### config.mk
export PLATFORM = ihp-sg13g2
export DESIGN_NAME = pll_reset_seq
export DESIGN_NICKNAME = d
export VERILOG_FILES = /design/src/rtl/pll_reset_seq.sv
export SDC_FILE = /design/constraint.sdc
export NUM_CORES = 1
export LEC_CHECK = 0
export BUFFER_PORTS_ARGS = -buffer_cell sg13g2_buf_2
export CORE_MARGIN = 24
export CORE_UTILIZATION = 53
export CTS_CLUSTER_DIAMETER = 150
export CTS_CLUSTER_SIZE = 8
export DETAILED_ROUTE_END_ITERATION = 8
export PLACE_DENSITY = 0.81
export SETUP_SLACK_MARGIN = 0.3
export SLEW_MARGIN = 20
export SYNTH_ARGS = -nofsm -noshare
export SYNTH_HDL_FRONTEND = slang
export SYNTH_SLANG_ARGS = --single-unit
### constraint.sdc
create_clock -name refclk -period 1.3 [get_ports refclk]
set_input_delay 0.195 -clock refclk [delete_from_list [all_inputs] [get_ports refclk]]
set_output_delay 0.195 -clock refclk [all_outputs]
set_load 0.02 [all_outputs]
### src/rtl/pll_reset_seq.sv
// Reset sequencer for an external clock generator: pulses its reset, waits for a stable lock,
// then releases the downstream reset. Retries on lock timeout and re-sequences on lock loss.
module pll_reset_seq #(
    parameter int unsigned RST_PULSE    = 8,
    parameter int unsigned LOCK_TIMEOUT = 50000,
    parameter int unsigned SETTLE       = 1024,
    parameter int unsigned MAX_RETRY    = 3,
    localparam int unsigned RW          = $clog2(MAX_RETRY + 1)
) (
    input  logic          refclk,
    input  logic          rst,
    input  logic          pll_locked,
    output logic          pll_rst,
    output logic          sys_rst,
    output logic          ready,
    output logic          fail,
    output logic          lock_lost,
    output logic [RW-1:0] retries
);

    localparam int unsigned CNT_MAX =
        (LOCK_TIMEOUT > SETTLE) ? ((LOCK_TIMEOUT > RST_PULSE) ? LOCK_TIMEOUT : RST_PULSE)
                                : ((SETTLE > RST_PULSE) ? SETTLE : RST_PULSE);
    localparam int unsigned CW = $clog2(CNT_MAX + 1);

    localparam logic [CW-1:0] PULSE_LAST   = CW'(RST_PULSE - 1);
    localparam logic [CW-1:0] TIMEOUT_LAST = CW'(LOCK_TIMEOUT - 1);
    // The SETTLE entry cycle already counts as one locked cycle, hence the extra -1.
    localparam logic [CW-1:0] SETTLE_LAST  = CW'((SETTLE >= 2) ? SETTLE - 2 : 0);
    localparam logic [RW-1:0] RETRY_LAST   = RW'(MAX_RETRY);

    typedef enum logic [2:0] {
        StReset,
        StWaitLock,
        StSettle,
        StRun,
        StFail
    } state_e;

    state_e        state_q;
    logic [CW-1:0] cnt_q;
    logic          lk_meta;
    logic          lk_s;

    always_ff @(posedge refclk) begin
        if (rst) begin
            state_q   <= StReset;
            cnt_q     <= '0;
            pll_rst   <= 1'b1;
            sys_rst   <= 1'b1;
            ready     <= 1'b0;
            fail      <= 1'b0;
            lock_lost <= 1'b0;
            retries   <= '0;
            lk_meta   <= 1'b0;
            lk_s      <= 1'b0;
        end else begin
            lk_meta <= pll_locked;
            lk_s    <= lk_meta;
            cnt_q   <= cnt_q + 1'b1;
            case (state_q)
                StReset: begin
                    if (cnt_q == PULSE_LAST) begin
                        state_q <= StWaitLock;
                        cnt_q   <= '0;
                        pll_rst <= 1'b0;
                    end
                end
                StWaitLock: begin
                    // Lock takes precedence over a coincident timeout.
                    if (lk_s) begin
                        state_q <= StSettle;
                        cnt_q   <= '0;
                    end else if (cnt_q == TIMEOUT_LAST) begin
                        cnt_q <= '0;
                        if (retries == RETRY_LAST) begin
                            state_q <= StFail;
                            fail    <= 1'b1;
                        end else begin
                            state_q <= StReset;
                            pll_rst <= 1'b1;
                            retries <= retries + 1'b1;
                        end
                    end
                end
                StSettle: begin
                    if (!lk_s) begin
                        state_q <= StWaitLock;
                        cnt_q   <= '0;
                    end else if (cnt_q == SETTLE_LAST) begin
                        state_q <= StRun;
                        cnt_q   <= '0;
                        sys_rst <= 1'b0;
                        ready   <= 1'b1;
                        retries <= '0;
                    end
                end
                StRun: begin
                    cnt_q <= '0;
                    if (!lk_s) begin
                        state_q   <= StReset;
                        pll_rst   <= 1'b1;
                        sys_rst   <= 1'b1;
                        ready     <= 1'b0;
                        lock_lost <= 1'b1;
                    end
                end
                StFail: begin
                    cnt_q <= '0;
                end
                default: begin
                    state_q <= StReset;
                    cnt_q   <= '0;
                    pll_rst <= 1'b1;
                    sys_rst <= 1'b1;
                    ready   <= 1'b0;
                end
            endcase
        end
    end

endmodule
== After elaboration in Yosys (flattened, before gate mapping) ==
Cells that the tools add are included.

* Bitwise operators: 4
* Add/sub/neg operators: 2
* Order comparisons: 0
* Reductions and logical operators: 10
* Shifts and indexed selects: 0
* Eq/ne operators: 17
* Div/mod/pow operators: 0
* Multipliers: 0
* Multiplexer cells: 33

{| class="wikitable"
|+ Operators with widths
! cell !! number
|-
| $mux 16 || 5
|-
| $pmux 16 s3 || 1
|-
| $mux 3 || 7
|-
| $add 16x1->16 const B || 1
|-
| $eq 16x10->1 const B || 1
|-
| $eq 16x16->1 const B || 1
|-
| $eq 16x3->1 const B || 1
|-
| $pmux 3 s5 || 1
|-
| $ne 2x2->1 const B || 7
|-
| $reduce_and 6->1 || 2
|-
| $mux 1 || 10
|-
| $mux 2 || 5
|-
| $reduce_and 4->1 || 2
|-
| $eq 3x2->1 const B || 2
|-
| $ne 3x3->1 const B || 2
|-
| $pmux 1 s3 || 2
|-
| $reduce_and 5->1 || 1
|-
| $not 1->1 || 4
|-
| $pmux 1 s4 || 1
|-
| $pmux 2 s2 || 1
|-
| $eq 3x1->1 const B || 1
|-
| $eq 3x3->1 const B || 1
|-
| $logic_not 3->1 || 1
|-
| $reduce_or 3->1 || 1
|-
| 5 further kinds || 5
|}

* ROM bits: 0
* Memories kept: 0
* Logic and storage cells: 76
* Flip-flop bits (word level): 28
* Input bits: 3
* Latch bits: 0
* Bits in writable memories: 0

== Longest topological paths before layout ==
Gate-level depths: netlist of run 1.

* Depth in word-level cells: 5
* Gate-level depth with buffers: 7
* Depth with buffers taken out: 6

== Least setup slack after synthesis of run 1 ==
Ideal clock, no wire load.

* Path type: reg2reg
* From: register cnt_q[4]
* To: register state_q[0]
* Data arrival time: 1.088 ns
* Period minus slack after synthesis: 1.217 ns
* Data required time: 1.171 ns
* Library setup time: 0.129 ns
* Buffers on the path: 0
* Stages on the path, launching flop included: 7
* Slack: 0.083 ns
* Cell sequence: dfrbpq_1 > nand4_1 > nor4_2 > nand3_1 > a221oi_1 > a21oi_1 > nor3_1

* Cells in the longest elaborated chain, start to end: 3
* Elaborated cells on any way between the ends: 7

{| class="wikitable"
|+ Ends and longest elaborated chain
! element !! line !! RTL
|-
| from (decl) || 41 || <nowiki>logic [CW-1:0] cnt_q;</nowiki>
|-
| from (signal assigned) || 60 || <nowiki>cnt_q <= cnt_q + 1'b1;</nowiki>
|-
| $eq 16x10->1 (tied with other cells) || 90 || <nowiki>end else if (cnt_q == SETTLE_LAST) begin</nowiki>
|-
| $ne 3x3->1 (no source line) or $ne 2x2->1 (tied branches) || -- ||
|-
| $reduce_and 5->1 (no source line) (*) || -- ||
|-
| to (signal assigned) || 88 || <nowiki>state_q <= StWaitLock;</nowiki>
|-
| to (signal assigned) || 91 || <nowiki>state_q <= StRun;</nowiki>
|-
| to (signal assigned) || 101 || <nowiki>state_q <= StReset;</nowiki>
|-
| to (decl) || 40 || <nowiki>state_e state_q;</nowiki>
|}

Mark *: on every way between the ends. The rest lies on a longest branch, timed or not.
A chain may end at the register's enable or synchronous reset.

== Worst setup path in the final report of run 1 ==
* From: register cnt_q[2]
* To: register cnt_q[7]

* Cells in the longest elaborated chain, start to end: 4
* Elaborated cells on any way between the ends: 10

{| class="wikitable"
|+ Ends and longest elaborated chain
! element !! line !! RTL
|-
| $add 16x1->16 (tied with other cells) || 60 ||
|-
| $mux 16, on equally long branches || 90, 74 ||
|-
| $mux 16, on equally long branches || 87, 71 ||
|-
| $pmux 16 s3 (*) || 61 || <nowiki>case (state_q)</nowiki>
|}

Marked as above.

==> results of run 1 <==
==> state kept, by name (all words and copies together) (netlist names) <==
register   count
state_q        3
cnt_q         16
fail           1
lk_s           1
pll_rst        1
retries        2
sys_rst        1
ready          1
lk_meta        1
lock_lost      1
==> timing repair <==
item                       4_1_cts  5_1_grt
pin swaps                       16       21
setup endpoints to repair       25       25
gates resized for setup         12       16
setup buffers                   16        9
==> power groups by stage <==
stage / clock network, mW / registers [mW] / logic (mW)
2_1_floorplan: 0 / 1.27 / 0.178
3_3_place_gp: 0 / 1.27 / 0.229
3_5_place_dp: 0 / 1.27 / 0.238
4_1_cts: 0.363 / 1.25 / 0.262
5_1_grt: 0.393 / 1.25 / 0.312
6_report: 0.349 / 1.25 / 0.279
==> cells in the final DEF (no fill, tap or decap), types with 4 or more instances in the layout <==
cell type  netlist  routed
a21oi_1         11      11
buf_1            0      32
buf_2            0      22
buf_4            3       5
dfrbpq_1        28      17
dfrbpq_2         0      11
inv_1            8       7
nand2_1         15      12
nand3_1          8       8
nand4_1          6       6
nor2_1          27      18
nor2_2           0       9
nor2b_1          5       4
nor3_1          11       9
nor4_2           2       4
o21ai_1          6       6
tiehi            1      28
xnor2_1          4       4
xor2_1          10      10
==> kinds of logic (layout without fill, tap and decap cells) <==
logic type | count (synthesis) | after routing | share of synthesized area, %
compound gates | 25 | 25 | 9.477
buf+inv | 12 | 67 | 4.072
other cells | 1 | 28 | 0.2670
xor+xnor | 14 | 14 | 7.477
flops | 28 | 28 | 50.47
simple gates | 86 | 86 | 28.24
==> worst max-delay path, stage by stage (launching register included) <==
cell	delay, ns
dfrbpq_2	0.20
nand3_1	0.12
buf_1	0.10
buf_1	0.07
buf_1	0.07
buf_1	0.06
buf_1	0.07
buf_1	0.08
nor2_2	0.08
nand4_1	0.13
xor2_1	0.15
nor2_2	0.07
==> final cells by class <==
type	count	share of cell area [%]
tie cells	28	5.879
multi-input cells	125	37.95
inverters	8	1.312
flip-flops and latches	28	40.26
clock buffers	8	2.730
repair buffers	51	11.86
==> metrics by stage <==
step / TNS [ns] / hold WS [ns] / utilization, %
global route: -0.7469 / 0.1264 / 71.03
detailed placement: -0.02846 / 0.2497 / 63.35
floorplan: 0 / 0.2460 / -
global placement: 0 / 0.2478 / 63.35
finish: -0.02050 / 0.1406 / 71.03
CTS: 0 / 0.1354 / 68.75
==> routing by layer <==
layer / part of all wire [%] / global-route usage (%)
Metal3: 38 / 7.168
Metal2: 57 / 13.67
Metal4: 4.8 / 0.06669
Metal5: 0 / 0
==> worst min-delay path by stage <==
stage / startpoint / endpoint / cells after the start / slack (ns)
2_1_floorplan: lk_meta$_SDFF_PP0_ / lk_s$_SDFF_PP0_ / 1 / 0.25
3_3_place_gp: lk_meta$_SDFF_PP0_ / lk_s$_SDFF_PP0_ / 1 / 0.25
6_report: pll_locked / lk_meta$_SDFF_PP0_ / 2 / 0.14
5_1_grt: pll_locked / lk_meta$_SDFF_PP0_ / 2 / 0.13
3_5_place_dp: lk_meta$_SDFF_PP0_ / lk_s$_SDFF_PP0_ / 1 / 0.25
4_1_cts: pll_locked / lk_meta$_SDFF_PP0_ / 2 / 0.14
==> flow_summary_export.csv, run 1 <==
group,metric,value,unit
status,outcome,"complete, but fails checks",
status,violations,"negative setup slack",
pwr,switch_pwr,0.3712,mW
sta,setup_viol,3,
sta,fanout_violations,0,
yosys,syn_area,2718,µm²
clock_tree,worst_skew_pair.late_latency,0.20,ns
drt,final_routed_wirelength_across_all_metal_layers,5.008,mm
final_layout,post_route_cells_drive_above_1_share,23.79,%
global_routing,grt_pass1_wl,7.905,mm
worst_setup_path,worst-endpoint-arrival,1.40,ns
sta,timing.fmax,762.3,MHz
final_layout,regArea,1392,µm²
sta,finalCritPeriodShare,100.9,%
worst_setup_path,worstSetupStartpointType,"flip-flop",
yosys,synthesis.instances,166,
run,maxCapViolations,0,
sta,tightestPinTransition,0.2382,ns
pwr,share_clk_of_total_power,18.6,%
yosys,synth.yosys.warnings,1,
die,well_tap_count,0,
pwr,pwr_density_cell,543.7,nW/µm²
clock_tree,num_clock_sinks,28,
pwr,p_leak,106.1,nW
die,floorplan.io_pins,10,
global_routing,grt_start_max_net_pins,9,
global_routing,grt.overflow.total,0,
sta,hold_viol_final,0,
clock_tree,cts_hold_bufs,0,
global_routing,first_global_vias,1349,
yosys,synthesis.area_per_instance,16.37,µm²
worst_setup_path,reg2reg_depth,11,
clock_tree,clk_root_buffer_cell,"buf_4",
final_layout,layout.filler_cells,224,
global_routing,gr-usage-all-layers,5.024,%
final_layout,layout_net_count,250,
drt,route.layer.metal2.wl,2.854,mm
die,fp.dieW,119.6,µm
yosys,top_cell_types_by_occurrence_after_synthesis,"dfrbpq_1 (28), nor2_1 (27), nand2_1 (15)",
yosys,post_synth_num_cell_types,27,
drt,wl_metal4,240,µm
drt,pre_repair_dr_iteration_count,4,
drt,num_vias,1424,
drt,drt-vias-per-instance,5.742,
die,dieArea,14310,µm²
die,start_util,55.85,%
worst_setup_path,timing.critical_path.to_type,"flip-flop",
clock_tree,cts.htree.levels,2,
sta,maxSlewViolCount,0,
yosys,netlist.area_leader.share,50.47,%
final_layout,synthToLayoutAreaGrowth,27.17,%
final_layout,finish.instance_area,3456,µm²
pwr,irDropWorstVdd,3.251,mV
worst_setup_path,cp_data_required_time,1.38,ns
drt,wl_metal3,1.913,mm
yosys,synth.area.top_cells,"dfrbpq_1 (50%), nor2_1 (7.2%), xor2_1 (5.3%)",
drt,wl_per_cell,20.19,µm
die,die_boundary_height,119.6,µm
hold_path,timing.hold.worst.class,"in2reg",
drt,1st_iter_drt_viols,118,
sta,timing.final.crit_period,1.312,ns
place,place_congestion,0.4584,
worst_setup_path,worstPathMaxFanout,3,
sta,max-slew-margin-rel,90.50,%
worst_setup_path,regToRegEndpoint,"cnt_q[7]$_SDFF_PP0_",
worst_setup_path,crit-reg2reg-launch,"cnt_q[2]$_SDFF_PP0_",
final_layout,layoutNonFillerInstCount,248,
pwr,part_of_the_total_power_dissipated_in_sequential_elements,66.6,%
die,rows,18,
place,placed_cells,215,
place,dp_hpwl,3.464,mm
yosys,ys_dominant_reg_cell,"dfrbpq_1",
place,preCtsSetupSlack,-0.02446,ns
sta,postLayoutSetupSlackWorst,-0.01179,ns
clock_tree,cts.path.max_buffers,2,
yosys,synth.most_common_cell,"dfrbpq_1",
pwr,internal_power_consumption,1.508,mW
pwr,p_comb_share,14.8,%
pwr,design_power_total,1.879,mW
die,coreArea,4866,µm²
final_layout,num_antenna_cells,0,
worst_setup_path,ff2ff_setup_slack,-0.01,ns
worst_setup_path,worstSetupPathType,"reg2reg",
clock_tree,cts_inserted_buffers,5,
clock_tree,clk_pin_slew_worst_paths,0.05,ns
yosys,synth_top_cell_by_area,"dfrbpq_1",
pwr,p_sw_share,19.76,%
place,placement.io_buffers,9,
sta,rsz0062_at_grt,"yes",
global_routing,grt_antenna_before_repair,0,
yosys,sequential_element_share_of_the_synthesized_area,50.47,%
worst_setup_path,crit_path_end,"cnt_q[7]$_SDFF_PP0_",
drt,drcViolationCount,0,
place,placedInstanceArea,3083,µm²
final_layout,multi_input_comb_area,1312,µm²
drt,count_of_nets_left_with_antenna_violations_after_detail_routing,0,
yosys,synth.ff_latch_count,28,
sta,finalClockSkew,0.002007,ns
clock_tree,cts_tree,"built",
worst_setup_path,crit_path_start,"cnt_q[2]$_SDFF_PP0_",
Note: power is estimated with default switching activity, not from simulation.
==> inputs of run 2 (changes only) <==
Settings changed: BUFFER_PORTS_ARGS -buffer_cell sg13g2_buf_2 to -buffer_cell sg13g2_buf_4.
==> run 2 against run 1 <==
Maximum frequency decreased by 0.34%. The run still ends with negative setup slack unresolved. First-iteration DRC count decreased by 19%. Clock skew increased by 0.0020 ns. Via count decreased by 5.0%. Core utilization decreased by 0.56 points. Combinational power decreased by 5%. Highest routed layer unchanged. Sequential power about the same. Die area unchanged. Non-clock buffer count decreased by 7.
==> flow_summary_export.csv, run 2 (same netlist as run 1, synthesis figures left out) <==
group,metric,value,unit
clock_tree,clk_pin_slew_worst_paths,0.05,ns
worst_setup_path,critical_path_buffers_and_inverters,1,
pwr,p_comb_share,14.1,%
sta,fanout_violations,0,
final_layout,synthToLayoutAreaGrowth,26.17,%
sta,postLayoutSetupSlackWorst,-0.01623,ns
clock_tree,cts_hold_bufs,0,
pwr,irDropWorstVdd,4.938,mV
final_layout,layout_commonest_cell,"buf_1",
clock_tree,num_clock_sinks,28,
global_routing,grt-busiest-layer,"Metal2",
pwr,switch_pwr,0.3665,mW
place,dp_hpwl,3.370,mm
drt,drcViolationCount,0,
place,placement.io_buffers,9,
clock_tree,cts.htree.levels,2,
pwr,pwr_density_cell,546.1,nW/µm²
sta,rsz0062_at_grt,"yes",
sta,setup_viol,5,
final_layout,largest_register_ff_count,16,
sta,maxSlewViolCount,0,
global_routing,grt_start_max_net_pins,9,
die,well_tap_count,0,
final_layout,most-common-layout-cells,"buf_1 (30), tiehi (28), dfrbpq_1 (20)",
worst_setup_path,timing.critical_path.to_type,"flip-flop",
die,die_boundary_height,119.6,µm
drt,final_routed_wirelength_across_all_metal_layers,4.646,mm
drt,count_of_nets_left_with_antenna_violations_after_detail_routing,0,
global_routing,first_global_vias,1341,
die,rows,18,
status,outcome,"complete, but fails checks",
final_layout,register_with_the_most_flip_flops,"cnt_q",
run,maxCapViolations,0,
clock_tree,cts_tree,"built",
drt,pre_repair_dr_iteration_count,4,
status,violations,"negative setup slack",
die,dieArea,14310,µm²
pwr,internal_power_consumption,1.506,mW
clock_tree,clk_root_buffer_cell,"buf_4",
pwr,share_clk_of_total_power,18.7,%
worst_setup_path,timing.critical_path.max_delay_family,"simple AND/OR/NAND/NOR gates",
worst_setup_path,worstPathCellList,"nand4_1, nor4_2, nand3_1, a21o_1, o21ai_1, buf_4, nor2_1",
die,start_util,55.85,%
sta,timing.final.crit_period,1.316,ns
clock_tree,cts.path.max_buffers,2,
global_routing,grt_antenna_before_repair,0,
worst_setup_path,worst-endpoint-arrival,1.40,ns
hold_path,timing.hold.worst.class,"in2reg",
final_layout,biggestRegsByFlops,"cnt_q (16), state_q (3), retries (2)",
global_routing,groute.layer.metal2.usage,13.74,%
global_routing,grt.overflow.total,0,
final_layout,layout.filler_cells,231,
drt,num_vias,1353,
die,fp.dieW,119.6,µm
place,place_congestion,0.4572,
sta,max-slew-margin-rel,88.83,%
pwr,p_sw_share,19.57,%
pwr,p_leak,105.9,nW
final_layout,num_antenna_cells,0,
sta,finalClockSkew,0.003964,ns
sta,hold_viol_final,0,
sta,tightestPinTransition,0.2800,ns
drt,drt-vias-per-instance,5.614,
global_routing,global_route_metal4_utilization,0,%
sta,timing.fmax,759.7,MHz
worst_setup_path,worstPathMaxFanout,5,
die,floorplan.io_pins,10,
die,coreArea,4866,µm²
global_routing,gr-usage-all-layers,5.002,%
final_layout,utilization_after_layout,70.47,%
worst_setup_path,timing.critical_path.slowest_cell_delay,0.20,ns
clock_tree,cts_inserted_buffers,5,
worst_setup_path,slowest_stage,"dfrbpq_2",
global_routing,grt_pass1_wl,7.905,mm
pwr,part_of_the_total_power_dissipated_in_sequential_elements,67.1,%
drt,wl_per_cell,19.28,µm
final_layout,finish.instance_area,3429,µm²
worst_setup_path,worstSetupPathType,"reg2reg",
clock_tree,worst_skew_pair.late_latency,0.20,ns
final_layout,layout_net_count,243,
final_layout,post_route_cells_drive_above_1_share,19.92,%
worst_setup_path,cp_data_required_time,1.39,ns
global_routing,grt.metal3_usage,7.092,%
drt,1st_iter_drt_viols,95,
worst_setup_path,worstSetupStartpointType,"flip-flop",
sta,finalCritPeriodShare,101.2,%
place,placedInstanceArea,3117,µm²
-- run 2: cell count changes in the layout (fill, tap and decap cells not counted), moves of 2 or more --
| cell | previous run | this run |
|---|---|---|
| buf_2 | 22 | 7 |
| buf_4 | 5 | 15 |
| dfrbpq_1 | 17 | 20 |
| dfrbpq_2 | 11 | 8 |
| buf_1 | 32 | 30 |
-- run 2: power by group through the flow --
stage / sequential [mW] / clock [mW] / combinational, mW
floorplan: 1.27 / 0 / 0.178
CTS: 1.26 / 0.365 / 0.248
finish: 1.26 / 0.351 / 0.265
global route: 1.26 / 0.395 / 0.293
global placement: 1.27 / 0 / 0.220
detailed placement: 1.27 / 0 / 0.224
-- run 2: timing repair --
item,in CTS,in global routing
pin swaps,17,8
setup endpoints to repair,25,25
setup buffers,19,1
gates resized for setup,10,10
-- run 2: layer usage --
metal,wire [µm],vias to the layer above
Metal5,0,-
Metal4,297,0
Metal3,1793,53
Metal2,2556,582
Metal1,-,718
-- run 2: area by class of cell --
type | instances | area [µm²] | share of cell area [%]
Clock buffer | 8 | 94.35 | 2.751
Inverter | 8 | 43.55 | 1.270
Multi-Input combinational cell | 125 | 1297 | 37.83
Sequential cell | 28 | 1386 | 40.42
Tie cell | 28 | 203.2 | 5.926
Timing Repair Buffer | 44 | 404.6 | 11.80
-- run 2: stage by stage --
step | setup TNS (ns) | total power [mW] | instances | setup slack, ns | hold WS, ns
2_1_floorplan | 0 | 1.451 | 193 | 0.1350 | 0.2460
3_3_place_gp | 0 | 1.492 | 213 | 0.05647 | 0.2497
3_5_place_dp | -0.1614 | 1.498 | 213 | -0.04437 | 0.2519
4_1_cts | 0 | 1.869 | 240 | 0.02961 | 0.1268
5_1_grt | -1.020 | 1.948 | 241 | -0.09284 | 0.1241
6_report | -0.06672 | 1.873 | 241 | -0.01623 | 0.1342
-- run 2: worst paths after layout --
kind / startpoint / to / slack [ns] / cells after the start
worst max-delay path: cnt_q[6]$_SDFF_PP0_ / cnt_q[5]$_SDFF_PP0_ / -0.02 / 7
worst min-delay path: rst / lk_meta$_SDFF_PP0_ / 0.13 / 2
worst max register to register: cnt_q[6]$_SDFF_PP0_ / cnt_q[5]$_SDFF_PP0_ / -0.02 / 7
worst min register to register: lk_meta$_SDFF_PP0_ / lk_s$_SDFF_PP0_ / 0.26 / 1
==> inputs of run 3 (changes only) <==
Settings changed: CORE_UTILIZATION 53 to 59, PLACE_DENSITY 0.81 to 0.85.
Clock period 1.3 ns to 1.36 ns, I/O delays scaled along.
==> run 3 against run 2 <==
The run still ends with negative setup slack unresolved. Routed wire length increased by 30%. Worst setup slack worse by 0.080 ns. Highest routed layer is now Metal5. Global-route usage rose by 1.1 points. Clock skew up 0.0011 ns. Sequential power decreased by 6%. Maximum frequency is 9.6% lower.
==> flow_summary_export.csv, run 3 (same netlist as run 1, synthesis figures left out) <==
group,metric,value,unit
final_layout,register_with_the_most_flip_flops,"cnt_q",
hold_path,instance_count_along_the_most_critical_hold_path,2,
drt,1st_iter_drt_viols,214,
pwr,p_leak,74.03,nW
clock_tree,clk_root_buffer_cell,"buf_2",
global_routing,grt_start_max_net_pins,9,
final_layout,layout.filler_cells,148,
sta,finalClockSkew,0.005111,ns
die,dieArea,13430,µm²
die,well_tap_count,0,
sta,hold_viol_final,0,
final_layout,most-common-layout-cells,"buf_1 (42), tiehi (28), nor2_1 (19)",
global_routing,grt.overflow.total,0,
pwr,design_power_total,1.773,mW
die,coreArea,4349,µm²
final_layout,largest_register_ff_count,16,
pwr,irDropWorstVdd,3.582,mV
sta,totalNegativeSetupSlack,-0.1813,ns
worst_setup_path,worst-endpoint-arrival,1.55,ns
worst_setup_path,ff2ff_setup_slack,-0.1,ns
die,fp.dieW,115.9,µm
die,die_boundary_height,115.9,µm
drt,final_routed_wirelength_across_all_metal_layers,6.019,mm
clock_tree,cts.path.max_buffers,2,
drt,drt-vias-per-instance,6.094,
hold_path,hold_end,"lk_meta$_SDFF_PP0_",
global_routing,first_global_vias,1501,
die,floorplan.io_pins,10,
clock_tree,cts_tree,"built",
status,outcome,"complete, but fails checks",
drt,wl_per_cell,23.51,µm
status,violations,"negative setup slack",
final_layout,layout_commonest_cell,"buf_1",
clock_tree,worst_skew_pair.late_latency,0.22,ns
place,placed_cells,208,
place,place_congestion,0.4691,
clock_tree,cts_hold_bufs,0,
final_layout,post_route_cells_drive_above_1_share,22.66,%
final_layout,layout_net_count,258,
worst_setup_path,regToRegEndpoint,"state_q[0]$_SDFFE_PP0P_",
hold_path,timing.hold.worst.class,"in2reg",
sta,fanout_violations,0,
sta,timing.final.crit_period,1.456,ns
sta,rsz0062_at_grt,"yes",
worst_setup_path,timing.critical_path.to_type,"flip-flop",
sta,postLayoutSetupSlackWorst,-0.09640,ns
drt,pre_repair_dr_iteration_count,4,
clock_tree,cts.htree.levels,2,
sta,setup_viol,2,
pwr,pwr_density_cell,500.1,nW/µm²
clock_tree,cts_inserted_buffers,5,
final_layout,biggestRegsByFlops,"cnt_q (16), state_q (3), retries (2)",
place,preCtsSetupSlack,-0.01865,ns
worst_setup_path,worstSetupStartpointType,"flip-flop",
worst_setup_path,reg2reg_depth,6,
global_routing,grt_antenna_before_repair,0,
worst_setup_path,crit-reg2reg-launch,"cnt_q[3]$_SDFF_PP0_",
place,dp_hpwl,3.797,mm
drt,drcViolationCount,0,
clock_tree,clk_pin_slew_worst_paths,0.08,ns
worst_setup_path,cp_data_required_time,1.45,ns
final_layout,synthToLayoutAreaGrowth,30.44,%
worst_setup_path,worstPathMaxFanout,3,
final_layout,layoutNonFillerInstCount,256,
drt,count_of_nets_left_with_antenna_violations_after_detail_routing,0,
sta,timing.fmax,686.6,MHz
sta,maxSlewViolCount,0,
sta,finalCritPeriodShare,107.1,%
run,maxCapViolations,0,
worst_setup_path,worstSetupPathType,"reg2reg",
global_routing,gr-usage-all-layers,6.065,%
global_routing,grt_pass1_wl,9.223,mm
sta,max-slew-margin-rel,87.12,%
die,rows,17,
hold_path,worstHoldStart,"pll_locked",
place,placement.io_buffers,9,
sta,tightestPinTransition,0.3229,ns
die,start_util,62.49,%
drt,num_vias,1560,
sta,worst_hold_slack,0.1281,ns
final_layout,num_antenna_cells,0,
clock_tree,num_clock_sinks,28,
[run 3: worst max-delay path by stage]
stage,startpoint,end,slack [ns],depth (start not counted)
3_3_place_gp,cnt_q[6]$_SDFF_PP0_,cnt_q[0]$_SDFF_PP0_,0.10,6
2_1_floorplan,cnt_q[6]$_SDFF_PP0_,state_q[0]$_SDFFE_PP0P_,0.20,6
4_1_cts,cnt_q[4]$_SDFF_PP0_,state_q[1]$_SDFFE_PP0P_,0.09,7
6_report,cnt_q[3]$_SDFF_PP0_,state_q[0]$_SDFFE_PP0P_,-0.1,6
5_1_grt,cnt_q[1]$_SDFF_PP0_,state_q[0]$_SDFFE_PP0P_,-0.16,8
3_5_place_dp,cnt_q[4]$_SDFF_PP0_,cnt_q[4]$_SDFF_PP0_,-0.02,6
[run 3: power breakdown]
group          switching (mW)  internal [mW]  total, mW
sequential             0.0300           1.16       1.19
clock                   0.177         0.0988      0.276
combinational           0.187          0.120      0.307
[run 3: final cells by class]
cell class | instances | area [µm²] | area share (%)
clock buffers | 8 | 67.13 | 1.894
inverters | 8 | 43.55 | 1.228
multi-input cells | 125 | 1328 | 37.46
flip-flops and latches | 28 | 1390 | 39.20
tie cells | 28 | 203.2 | 5.732
repair buffers | 59 | 513.5 | 14.48
[run 3: layer usage]
metal / GRT usage (%) / wire length [µm]
Metal5: 0 / 1
Metal3: 7.544 / 2185
Metal4: 2.222 / 832
Metal2: 15.79 / 3000
[run 3: stage by stage]
step           utilization, %  cell area [µm²]
2_1_floorplan               -             2938
3_3_place_gp            70.67             3074
3_5_place_dp            70.67             3074
4_1_cts                 78.60             3418
5_1_grt                 81.52             3545
6_report                81.52             3545
[run 3: repair_timing]
item,4_1_cts,5_1_grt
setup buffers,31,9
setup endpoints to repair,24,25
gates resized for setup,14,15
cloned,0,0
pin swaps,24,14
[run 3: worst max-delay path, cell delays in order (launching register included)]
cell and delay, ns:
dfrbpq_1 0.25, inv_1 0.12, nor4_2 0.18, nand3_1 0.22, a221oi_1 0.29, a21oi_1 0.17
nor3_2 0.11
